--- src/rtl/opb_register_simulink2ppc.sv ---
// OPB slave that publishes a fabric-side 32-bit value to the PowerPC. It holds a
// DATA/STATUS/CTRL register triplet with a capture counter and a freeze control.
module opb_register_simulink2ppc #(
  parameter logic [31:0] C_BASEADDR   = 32'h0000_0000,
  parameter logic [31:0] C_HIGHADDR   = 32'h0000_00FF,
  parameter int          C_OPB_AWIDTH = 32,
  parameter int          C_OPB_DWIDTH = 32,
  parameter              C_FAMILY     = "virtex5"
) (
  input  logic        OPB_Clk,
  input  logic        OPB_Rst,
  input  logic [0:31] OPB_ABus,
  input  logic [0:3]  OPB_BE,
  input  logic [0:31] OPB_DBus,
  input  logic        OPB_RNW,
  input  logic        OPB_select,
  input  logic        OPB_seqAddr,
  output logic [0:31] Sl_DBus,
  output logic        Sl_xferAck,
  output logic        Sl_errAck,
  output logic        Sl_retry,
  output logic        Sl_toutSup,
  input  logic [31:0] user_data_in,
  input  logic        user_data_valid
);

  localparam int unused_params = C_OPB_AWIDTH + C_OPB_DWIDTH + $bits(C_FAMILY);

  typedef enum logic [1:0] {IDLE, ACK, HOLD} state_t;

  state_t      state_q, state_d;
  logic [31:0] data_q, data_d;
  logic [15:0] count_q, count_d;
  logic        new_q, new_d;
  logic        freeze_q, freeze_d;
  logic [31:0] rdata_q, rdata_d;
  logic        ack_q, ack_d;

  // Window test via borrow bits, so the bounds never fold into constant compares.
  logic [32:0] below_base;
  logic [32:0] above_high;
  logic        hit;
  logic [5:0]  reg_sel;

  assign below_base = {1'b0, OPB_ABus} - {1'b0, C_BASEADDR};
  assign above_high = {1'b0, C_HIGHADDR} - {1'b0, OPB_ABus};
  assign hit        = OPB_select && !below_base[32] && !above_high[32];
  assign reg_sel    = OPB_ABus[24:29];

  always_comb begin
    state_d  = state_q;
    data_d   = data_q;
    count_d  = count_q;
    new_d    = new_q;
    freeze_d = freeze_q;
    rdata_d  = rdata_q;
    ack_d    = 1'b0;

    case (state_q)
      IDLE: begin
        if (hit) begin
          state_d = ACK;
          rdata_d = '0;
          if (OPB_RNW) begin
            case (reg_sel)
              6'd0: rdata_d = data_q;
              6'd1: begin
                rdata_d = {new_q, 15'd0, count_q};
                new_d   = 1'b0;
              end
              6'd2:    rdata_d = {31'd0, freeze_q};
              default: rdata_d = '0;
            endcase
          end else if (reg_sel == 6'd2 && OPB_BE[3]) begin
            freeze_d = OPB_DBus[31];
          end
        end
      end
      ACK: begin
        ack_d   = 1'b1;
        state_d = HOLD;
      end
      HOLD: begin
        if (!OPB_select) state_d = IDLE;
      end
      default: state_d = IDLE;
    endcase

    // Capture comes last so it overrides a same-cycle NEW clear; it sees the old FREEZE.
    if (user_data_valid && !freeze_q) begin
      data_d  = user_data_in;
      count_d = count_q + 16'd1;
      new_d   = 1'b1;
    end
  end

  always_ff @(posedge OPB_Clk or posedge OPB_Rst) begin
    if (OPB_Rst) begin
      state_q  <= IDLE;
      data_q   <= '0;
      count_q  <= '0;
      new_q    <= 1'b0;
      freeze_q <= 1'b0;
      rdata_q  <= '0;
      ack_q    <= 1'b0;
    end else begin
      state_q  <= state_d;
      data_q   <= data_d;
      count_q  <= count_d;
      new_q    <= new_d;
      freeze_q <= freeze_d;
      rdata_q  <= rdata_d;
      ack_q    <= ack_d;
    end
  end

  assign Sl_xferAck = ack_q;
  assign Sl_DBus    = ack_q ? rdata_q : 32'd0;
  assign Sl_errAck  = 1'b0;
  assign Sl_retry   = 1'b0;
  assign Sl_toutSup = 1'b0;

  logic unused_ok;
  assign unused_ok = &{1'b0, OPB_seqAddr, OPB_BE[0:2], OPB_DBus[0:30],
                       below_base[31:0], above_high[31:0]};

endmodule

--- config.mk ---
export PLATFORM = asap7
export DESIGN_NAME = opb_register_simulink2ppc
export DESIGN_NICKNAME = d
export VERILOG_FILES = /design/src/rtl/opb_register_simulink2ppc.sv
export SDC_FILE = /design/constraint.sdc
export NUM_CORES = 1
export LEC_CHECK = 0
export ABC_AREA = 1
export ABC_CLOCK_PERIOD_IN_PS = 170
export BUFFER_PORTS_ARGS = -buffer_cell BUFx2_ASAP7_75t_R
export CAP_MARGIN = 20
export CORE_UTILIZATION = 49
export CORNER = BC
export DETAILED_ROUTE_END_ITERATION = 12
export GPL_TIMING_DRIVEN = 1
export PLACE_DENSITY = 0.78
export SETUP_SLACK_MARGIN = 10.0
export SYNTH_ARGS = -nofsm -noshare
export SYNTH_HDL_FRONTEND = slang
export SYNTH_SLANG_ARGS = --single-unit
--- constraint.sdc ---
# times in ps, capacitances in fF
create_clock -name OPB_Clk -period 170 [get_ports OPB_Clk]
set_input_delay 17 -clock OPB_Clk [delete_from_list [all_inputs] [get_ports OPB_Clk]]
set_output_delay 17 -clock OPB_Clk [all_outputs]
set_load 5 [all_outputs]
# ---- After elaboration in Yosys (flattened, before gate mapping)
# Index checks and enable logic that the tools add are counted.
dict set report op_classes {
  n_addsub 2
  eq_ne 6
  muxes 12
  bitwise_logic 1
  n_reduce_logical 15
}
# op n
set op_table {}
lappend op_table {{$pmux W32 S3} 1}
lappend op_table {{$mux W32} 2}
lappend op_table {{$sub A8 B32 Y33 const A} 1}
lappend op_table {{$add A16 B1 Y16 const B} 1}
lappend op_table {{$reduce_and A4 Y1} 2}
lappend op_table {{$reduce_bool A2 Y1} 4}
lappend op_table {{$eq A6 B1 Y1 const B} 1}
lappend op_table {{$eq A6 B2 Y1 const B} 1}
lappend op_table {{$logic_not A6 Y1} 1}
lappend op_table {{$mux W1} 6}
lappend op_table {{$pmux W2 S3} 1}
lappend op_table {{$mux W2} 2}
lappend op_table {{$ne A2 B2 Y1 const B} 2}
lappend op_table {{$reduce_and A2 Y1} 2}
lappend op_table {{$logic_and A1 B1 Y1} 3}
lappend op_table {{$eq A2 B1 Y1 const B} 1}
lappend op_table {{$eq A2 B2 Y1 const B} 1}
lappend op_table {{$logic_not A1 Y1} 2}
lappend op_table {{$logic_not A2 Y1} 1}
lappend op_table {{$not A1 Y1} 1}
dict set report totals {
  reg_bits 85
  inputBits 106
  output_inout_bits 36
  word_cells 43
}

# ---- Logic depth before layout (Yosys ltp)
# Gate-level depths: netlist (run 1).
dict set report logic_depth {
  ltp_word 6
  mapped_depth 8
  depth_no_buf 8
}

# ---- Worst setup path after synthesis (run 1)
# No wires, ideal clock.
dict set report synth_timing {
  path_kind {register to register}
  startpoint {register state_q[0]}
  endpoint {register rdata_q[0]}
  setup_time_ps 15.4
  t_arrival_ps 159.5
  required_ps 154.6
  path_slack_ps -4.8
  stages_incl_launch_ff 8
  path_buffers 1
  cell_sequence {DFFASRHQNx1 -> NAND2x2 -> NOR2x1 -> NAND2x1 -> NOR2x1 -> BUFx2 -> AO21x1 -> OAI21x1}
}
dict set report synth_via {
  elab_chain_len 2
}
# item line_no
set synth_lines {}
lappend synth_lines {{start: declaration} 31} ;# state_t state_q, state_d;
lappend synth_lines {{start signal: assignment} 107} ;# state_q <= state_d;
lappend synth_lines {{$logic_not A2 Y1} 59} ;# case (state_q)
lappend synth_lines {{$reduce_and A2 Y1 (no line)} --}
lappend synth_lines {{end signal: assignment} 112} ;# rdata_q <= rdata_d;
lappend synth_lines {{end: declaration} 36} ;# logic [31:0] rdata_q, rdata_d;
# No other way between the ends.
# A chain may end at the register's enable or synchronous reset.

# ---- Final worst setup path (run 1)
dict set report layout_timing {
  startpoint {register ack_q, in the netlist Sl_xferAck}
  endpoint {output Sl_DBus[29] (netlist name)}
}
dict set report layout_via {
  elab_chain_len 1
}
# item line_no
set layout_lines {}
lappend layout_lines {{start: declaration} 37} ;# logic ack_q, ack_d;
lappend layout_lines {{start signal: assignment} 113} ;# ack_q <= ack_d;
lappend layout_lines {{$mux W32} 118} ;# assign Sl_DBus = ack_q ? rdata_q : 32'd0;
lappend layout_lines {{end: declaration} 18} ;# output logic [0:31] Sl_DBus,
# No other way between the ends.

==> results of run 1 <==
## layout by cell type (no fill, tap or decap), types with 2 or more instances in the layout
master | Yosys | routed
BUFx2 | 23 | 132
DFFASRHQNx1 | 85 | 85
TIEHIx1 | 1 | 85
NOR2x1 | 72 | 65
AO21x1 | 65 | 65
INVx1 | 58 | 57
BUFx3 | 3 | 45
AND3x1 | 37 | 35
OAI21x1 | 33 | 33
NAND2x1 | 22 | 22
NAND2x2 | 17 | 18
BUFx6f | 0 | 18
AOI22x1 | 16 | 16
XOR2x2 | 13 | 13
NOR2x2 | 5 | 12
AND2x2 | 12 | 9
BUFx4 | 0 | 9
NAND3x1 | 5 | 5
AND2x4 | 1 | 4
INVx2 | 3 | 4
NOR3x1 | 4 | 4
AOI21x1 | 3 | 3
AND4x1 | 5 | 3
OR4x1 | 3 | 3
TIELOx1 | 1 | 3
AND4x2 | 0 | 2
INVx3 | 0 | 2
BUFx12 | 0 | 2
BUFx8 | 0 | 2
BUFx12f | 1 | 2
## flip-flops by register name, indices dropped and copies added (netlist names)
signal and count:
new_q 1, freeze_q 1, count_q 16, data_q 32
Sl_xferAck 1, rdata_q 32, state_q 2
## per-layer routing
layer	wire, um	up-vias
M7	0	-
M6	0	0
M5	47	0
M4	191	60
M3	796	354
M2	519	2963
M1	-	2031
## tightest hold or removal path, cell delays in order
cell and delay (ps):
BUFx2 18, NAND2x2 19, OAI21x1 7
## cell type report
type	instances	area share, %
clock buffer	14	1.93
clock inverter	2	0.155
inverter	61	2.91
multi-input combinational	317	36.1
sequential	85	34.3
tap	88	2.73
tie	88	4.10
timing repair buffer	196	17.7
## what timing repair did
item                                    4_1_cts  5_1_grt
gates resized for setup                      70        8
endpoints found under the setup margin       73       72
cloned                                        7        0
hold buffers                                 54        9
pin swaps                                    15        6
setup buffers                                 3        0
endpoints found under the hold margin        49        9
## metrics by stage
stage | setup slack (ps) | cells | power (uW) | setup TNS, ps
finish | -8.14 | 851 | 1670 | -287
global route | -14.8 | 851 | 1720 | -761
CTS | -6.05 | 842 | 1660 | -219
detailed placement | -2.44 | 762 | 1120 | -19.1
global placement | 0.827 | 762 | 1120 | 0
floorplan | 4.78 | 577 | 1020 | 0
## kinds of logic after synthesis
logic type / count (synthesis) / synth area share, %
AO/OA/AOI/OAI: 119 / 17.8
other: 2 / 0.125
AND/OR/NAND/NOR: 184 / 26.2
flip-flops: 85 / 45.9
buffers and inverters: 88 / 7.00
XOR/XNOR: 13 / 2.97
## power by group through the flow
| stage | combinational (uW) | sequential [uW] | clock (uW) |
|---|---|---|---|
| finish | 416 | 729 | 527 |
| global route | 435 | 732 | 550 |
| CTS | 406 | 730 | 528 |
| detailed placement | 375 | 747 | 0 |
| global placement | 369 | 746 | 0 |
| floorplan | 269 | 749 | 0 |
## worst paths after layout
check / depth (start not counted) / from / slack, ps / endpoint
max: 4 / Sl_xferAck$_DFF_PP0_ / -8 / Sl_DBus[29]
min: 3 / OPB_RNW / 1 / rdata_q[0]$_DFFE_PP0P_
max reg2reg: 8 / state_q[0]$_DFFE_PP0P_ / -6 / freeze_q$_DFFE_PP0P_
min reg2reg: 1 / new_q$_DFFE_PP0P_ / 40 / new_q$_DFFE_PP0P_
max in group asynchronous: 5 / OPB_Rst / 107 / count_q[3]$_DFFE_PP0P_
min in group asynchronous: 4 / OPB_Rst / 2 / data_q[18]$_DFFE_PP0P_
==> impl_metrics.ini, run 1 <==
[status]
status = finished, violations left
violations = negative setup slack

[yosys]
ys_top_cells_by_area = DFFASRHQNx1, NOR2x1, AO21x1
synthTopCellsByCount = DFFASRHQNx1, NOR2x1, AO21x1
async_flop_share_pct = 100
syn_area_sq_um = 70.2
synth.distinct_cells = 27
synth_cells = 491
ys_seq_elements = 85
synth_most_common_cell = DFFASRHQNx1
seq_area_frac_synth_pct = 45.9
yosys.area.top_type = DFFASRHQNx1
synth_top_area_share_pct = 45.9
synthFlopType = DFFASRHQNx1
synth_warnings = 1
avgSynthCellArea_sq_um = 0.143

[sta]
final_hold_viol_count = 0
slew_headroom_pct = 76.8
worst_pin_slew_ps = 74.1
fin_ws_ps = -8.14
post-route-period-util_pct = 105
rsz0062_at_grt = yes
period_minus_slack_ps = 178
skew_ps = 3.18
clock.fmax_mhz = 5610
whs_ps = 1.16
setup_viol = 66
drv_slew = 0

[critical_path]
cp_top_family = buffers and inverters
cp_slowest_cell = DFFASRHQNx1
worstPathCellList = BUFx6f > BUFx12f > NOR2x2 > BUFx6f
path_class = register to output port
critPathMostFrequentCell = BUFx6f
critPathRequiredTime_ps = 153
critPathMaxStageDelay_ps = 45
path_buf_inv = 3
critPathLaunchType = register
setup.worst_path.end_class = output port
path_max_fanout = 6
crit_arrival_ps = 161

[layout]
finalInstanceArea_sq_um = 93.8
regArea_sq_um = 32.2
area_delta_synth_final_pct = 33.6
num_antenna_cells = 0
multi_input_area_sq_um = 33.9
finalNetCount = 864
drive_gt1_share_pct = 36.4
fin_util_pct = 66.2
fill_cells = 709

[grt]
grt_pass1_vias = 5158
grt_use_m4_pct = 2.92
track_usage_pct = 10.0
use_m3_pct = 20.7
grt_use_m2_pct = 22.1
top_usage_layer = M2
grt.overflow.total = 0
grt_pass1_wl_um = 2480
grt_max_degree = 40

[run]
cap_violations = 0

[pwr]
power_frac_clock_pct = 31.5
p_int_uw = 1160
pwr-share-seq_pct = 43.6
p_switching_uw = 508
comb_power_share_pct = 24.9
powerDensity_nw_per_um2 = 17800
power_leakage_uw = 0.0548
p_sw_share_pct = 30.4
peakVddDrop_uv = 6530

[route]
via_per_inst = 6.35
via_count = 5408
post_drt_wl_per_cell_um = 1.83
dr.pass1.iters = 4
drc = 0
ant_nets = 0
first_iter_violations = 109
wirelength_um = 1560

[floorplanning]
die_x_um = 14.0
initial_utilization_pct = 49.5
die_h_um = 14.0
io-pin-count = 142
rows = 44
coreArea_sq_um = 142
die_area_sq_um = 195

[clock_network]
htreeDepth = 3
clk_latency_ps = 48
cts_buffers = 9
cts_tree = built
cts_sinks = 85
root_buffer = BUFx4
clk_pin_slew_ps = 19
clockBufferDepth = 2

[placed_design]
place_hpwl_um = 1060
gp_congestion = 0.548
placed_area_sq_um = 84.1
numPortBuffers = 101

[worst_hold_path]
hp-class = primary input to register
Note: power is estimated with default switching activity, not from simulation.
==> inputs of run 2 (changes only) <==
--- a/config.mk
+++ b/config.mk
@@ -14,6 +14,7 @@
 export DETAILED_ROUTE_END_ITERATION = 12
 export GPL_TIMING_DRIVEN = 1
 export PLACE_DENSITY = 0.78
+export REMOVE_ABC_BUFFERS = 1
 export SETUP_SLACK_MARGIN = 10.0
 export SYNTH_ARGS = -nofsm -noshare
 export SYNTH_HDL_FRONTEND = slang
==> run 2 against run 1 <==
Net effect: the flow still finishes with violations (negative setup slack); sequential share of layout area increased by 0.12 points; sequential power barely moved; register-to-register slack worse by 3 ps; cell count decreased by 0.71%; design area fell by 0.36%; worst setup slack lost 0.12 ps; routed wire length is 1.1% higher; non-clock buffer count is 3 lower; worst hold slack improved by 0.054 ps; clock power down 15%; die area unchanged; count of clock-buffer cells in the layout is 2 lower; critical path type is now register to register.
==> impl_metrics.ini, run 2 (synthesis results as in run 1) <==
[layout]
final_common_cell = BUFx2
mostFrequentLayoutCells = BUFx2, DFFASRHQNx1, TIEHIx1
area_delta_synth_final_pct = 33.2
drive_gt1_share_pct = 35.8
reg_top3 = data_q x32, rdata_q x32, count_q x16
num_antenna_cells = 0
finalNetCount = 861
finalInstanceArea_sq_um = 93.5

[clock_network]
cts_sinks = 85
clk_latency_ps = 48
cts_buffers = 9
root_buffer = BUFx4
cts_tree = built
clockBufferDepth = 2
clk_pin_slew_ps = 19
htreeDepth = 3

[sta]
setup_tns_ps = -274
fin_ws_ps = -8.26
period_minus_slack_ps = 178
setup_viol = 60
skew_ps = 3.30
post-route-period-util_pct = 105
worst_pin_slew_ps = 86.5
rsz0062_at_grt = yes
slew_headroom_pct = 73.0
drv_slew = 0
clock.fmax_mhz = 5610
final_hold_viol_count = 0

[critical_path]
critPathMostFrequentCell = NOR2x1
crit_arrival_ps = 212
path_buf_inv = 2
path_max_fanout = 6
cp_top_family = simple AND/OR/NAND/NOR gates
path_class = register to register
critPathMaxStageDelay_ps = 53
worstPathCellList = NAND2x1 > NOR2x1 > NAND2x1 > NOR2x1 > BUFx6f > BUFx6f > NAND3x1 > NOR2x1 > NOR2x1
critPathRequiredTime_ps = 204
critPathLaunchType = register
setup.worst_path.end_class = register
worst-path-stages = 9
cp_slowest_cell = DFFASRHQNx1
reg2regPathDepth = 9

[floorplanning]
initial_utilization_pct = 49.5
io-pin-count = 142
die_area_sq_um = 195
coreArea_sq_um = 142
die_h_um = 14.0
die_x_um = 14.0
rows = 44

[grt]
top_usage_layer = M2
track_usage_pct = 10.1
grt_use_m4_pct = 3.23
grt_max_degree = 54
use_m3_pct = 20.7
grt.overflow.total = 0
grt_pass1_vias = 5213
grt_pass1_wl_um = 2510
grt_use_m2_pct = 22.3

[placed_design]
gp_congestion = 0.546
numPortBuffers = 101
place_hpwl_um = 1050
placed_area_sq_um = 83.8

[worst_hold_path]
hp-class = primary input to register
hold_depth = 4

[pwr]
power_leakage_uw = 0.0548
powerDensity_nw_per_um2 = 17000
finalPower_uw = 1590
peakVddDrop_uv = 6420

[route]
via_count = 5315
via_per_inst = 6.29
drc = 0
ant_nets = 0
first_iter_violations = 115
wirelength_um = 1570
dr.pass1.iters = 4
post_drt_wl_per_cell_um = 1.86

[run]
cap_violations = 0

[status]
violations = negative setup slack
status = finished, violations left
[run 2: cell types whose count changed in the layout (fill, tap and decap cells not counted), sizes merged]
cell	before	now
INV	63	62
BUF	210	205
[run 2: worst min-delay path: stages]
cell    delay (ps)
BUFx2           10
BUFx2           12
AND3x1          10
AO21x1          13
[run 2: stage by stage]
step           hold slack [ps]  util, %  instances  setup WS, ps
3_3_place_gp              31.9     59.1        758         -4.56
6_report                  1.22     66.0        845         -8.26
4_1_cts                0.00899     65.4        836         -7.32
3_5_place_dp              32.1     59.1        758         -7.75
5_1_grt                  0.208     66.0        845         -14.7
2_1_floorplan             18.6        -        550         -84.7
[run 2: path summary, 6_finish.rpt]
kind,from,to,slack (ps)
max in group asynchronous,OPB_Rst,rdata_q[28]$_DFFE_PP0P_,126
max reg2reg,state_q[1]$_DFFE_PP0P_,freeze_q$_DFFE_PP0P_,-8
min,user_data_in[2],data_q[2]$_DFFE_PP0P_,1
max,state_q[1]$_DFFE_PP0P_,freeze_q$_DFFE_PP0P_,-8
min reg2reg,new_q$_DFFE_PP0P_,new_q$_DFFE_PP0P_,39
min in group asynchronous,OPB_Rst,rdata_q[21]$_DFFE_PP0P_,10
[run 2: final cells by class]
class                           instances  area (sq um)
Tap cell                               88          2.57
Clock inverter                          1        0.0875
Inverter                               61          2.74
Timing Repair Buffer                  193          16.8
Tie cell                               88          3.85
Fill cell                             693          48.3
Multi-Input combinational cell        317          33.8
Clock buffer                           12          1.40
Sequential cell                        85          32.2
[run 2: metal layers]
layer / vias up / wire, um
M1: 2022 / -
M2: 2849 / 519
M3: 387 / 793
M4: 55 / 209
M5: 2 / 46
M6: 0 / 2
M7: - / 0
[run 2: where the power goes]
part	switching, uW	internal, uW	leakage (uW)
Clock	245	204	0.00117
Sequential	34.4	695	0.0103
Combinational	218	196	0.0434
Total	497	1090	0.0548
[run 2: timing repair]
item	CTS	global route
cloned	7	2
hold buffers	49	5
hold endpoints to repair	123	5
setup buffers	9	2
endpoints found under the setup margin	74	75
resized for setup	87	3
pin swaps	21	8
==> inputs of run 3 (changes only) <==
--- a/config.mk
+++ b/config.mk
@@ -7,7 +7,7 @@
 export LEC_CHECK = 0
 export ABC_AREA = 1
 export ABC_CLOCK_PERIOD_IN_PS = 170
-export BUFFER_PORTS_ARGS = -buffer_cell BUFx2_ASAP7_75t_R
+export BUFFER_PORTS_ARGS = -buffer_cell BUFx3_ASAP7_75t_R
 export CAP_MARGIN = 20
 export CORE_UTILIZATION = 49
 export CORNER = BC
==> run 3 against run 2 <==
Net effect: the flow still finishes with violations (negative setup slack); total power increased by 7.7%; first-iteration DRC count decreased by 17%; clock skew increased by 0.49 ps; sequential power about the same; combinational power increased by 4%; count of clock-buffer cells in the layout increased by 2; critical path depth decreased by 5; clock power increased by 24%.
==> impl_metrics.ini, run 3 (synthesis results as in run 1) <==
[status]
status = finished, violations left
violations = negative setup slack

[route]
post_drt_wl_per_cell_um = 1.81
wl_m3_um = 782
ant_nets = 0
wirelength_um = 1540
route.layer.m2.wl_um = 508
via_count = 5347
via_per_inst = 6.28
dr.pass1.iters = 4
drc = 0
first_iter_violations = 96
m4WireLength_um = 209

[placed_design]
placed_area_sq_um = 85.4
gp_congestion = 0.548
numPortBuffers = 101
dp_cells = 760
place_hpwl_um = 1060
dp_slack_ps = -2.05

[layout]
fin_cells = 851
final_common_cell = BUFx3
area_delta_synth_final_pct = 35.3
num_antenna_cells = 0
reg_top3 = data_q x32, rdata_q x32, count_q x16
finalInstanceArea_sq_um = 95.0
fill_cells = 711
finalNetCount = 865
drive_gt1_share_pct = 36.3
mostFrequentLayoutCells = BUFx3, DFFASRHQNx1, TIEHIx1
fin_util_pct = 67.0

[sta]
slew_headroom_pct = 68.5
worst_pin_slew_ps = 101
period_minus_slack_ps = 179
whs_ps = 1.41
post-route-period-util_pct = 105
fin_ws_ps = -9.30
skew_ps = 3.79
final_hold_viol_count = 0
rsz0062_at_grt = yes
clock.fmax_mhz = 5580
drv_slew = 0
setup_viol = 52

[pwr]
powerDensity_nw_per_um2 = 18000
pwr-share-seq_pct = 42.5
power_leakage_uw = 0.0565
comb_power_share_pct = 25.0
p_int_uw = 1200
peakVddDrop_uv = 5910
power_frac_clock_pct = 32.4
p_sw_share_pct = 29.8
p_switching_uw = 512

[critical_path]
critPathLaunchType = register
path_max_fanout = 7
path_class = register to output port
critPathRequiredTime_ps = 153
crit_arrival_ps = 162
setup.worst_path.end_class = output port

[grt]
grt_pass1_wl_um = 2420
grt.overflow.total = 0
grt_pass1_vias = 5148
track_usage_pct = 9.66
grt_max_degree = 54

[floorplanning]
io-pin-count = 142
die_h_um = 14.0
initial_utilization_pct = 49.5
die_area_sq_um = 195
coreArea_sq_um = 142
die_x_um = 14.0
rows = 44

[clock_network]
root_buffer = BUFx4
cts_buffers = 9
cts_sinks = 85
clockBufferDepth = 2
clk_latency_ps = 49
htreeDepth = 3
clk_pin_slew_ps = 18
cts_tree = built

[worst_hold_path]
hp-class = primary input to register

[run]
cap_violations = 0
==> run 3: changes by cell type in the layout (fill, tap and decap cells not counted), moves of 2 or more <==
cell	before	now
BUFx3	45	109
BUFx2	123	67
BUFx12	1	4
BUFx6f	21	19
NAND2x1	21	23
NAND2x2	19	17
==> run 3: stage by stage <==
step / total power, uW / setup TNS [ps]
after global placement: 1130 / -0.267
after detailed placement: 1130 / -9.00
final: 1710 / -346
after global routing: 1750 / -612
after floorplan: 1010 / -5263
after CTS: 1700 / -216
==> run 3: layer usage <==
| layer | up-vias | GRT usage [%] | part of all wire (%) |
|---|---|---|---|
| M7 | - | 0 | 0 |
| M6 | 0 | 0 | 0 |
| M5 | 0 | 2.26 | 2.4 |
| M4 | 49 | 3.70 | 14 |
| M3 | 403 | 19.7 | 51 |
| M2 | 2863 | 21.4 | 33 |
| M1 | 2032 | - | - |
==> run 3: layout make-up <==
cell class                 instances  area, sq um  share of cell area, %
multi-input combinational        317         33.8                   35.5
sequential                        85         32.2                   33.9
timing repair buffer             197         17.8                   18.8
tie                               88         3.85                   4.05
inverter                          61         2.73                   2.87
tap                               88         2.57                   2.70
clock buffer                      14         1.92                   2.03
clock inverter                     1        0.102                  0.107
==> run 3: worst paths after layout <==
check / depth (start not counted) / slack, ps / end / startpoint
min in group asynchronous: 5 / 7 / data_q[15]$_DFFE_PP0P_ / OPB_Rst
worst max register to register: 8 / -8 / freeze_q$_DFFE_PP0P_ / state_q[0]$_DFFE_PP0P_
max in group asynchronous: 5 / 128 / data_q[5]$_DFFE_PP0P_ / OPB_Rst
worst min register to register: 1 / 38 / new_q$_DFFE_PP0P_ / new_q$_DFFE_PP0P_
worst min-delay path: 4 / 1 / data_q[1]$_DFFE_PP0P_ / user_data_in[1]
worst max-delay path: 4 / -9 / Sl_DBus[21] / Sl_xferAck$_DFF_PP0_
==> run 3: critical path: stages, from the launching register on <==
cell	delay [ps]
DFFASRHQNx1	44
BUFx3	20
BUFx6f	17
NOR2x1	11
BUFx3	18
==> run 3: power groups by stage <==
stage               sequential [uW]  combinational, uW  clock [uW]
finish                          729                429         556
global route                    731                447         575
CTS                             730                418         554
detailed placement              747                386           0
global placement                746                381           0
floorplan                       753                260           0
==> run 3: repair_timing <==
action	in CTS	in global routing
hold endpoints to repair	124	11
pin swaps	25	7
resized for setup	18	34
setup buffers	1	3
setup endpoints to repair	72	73
cloned	3	3
hold buffers	58	8
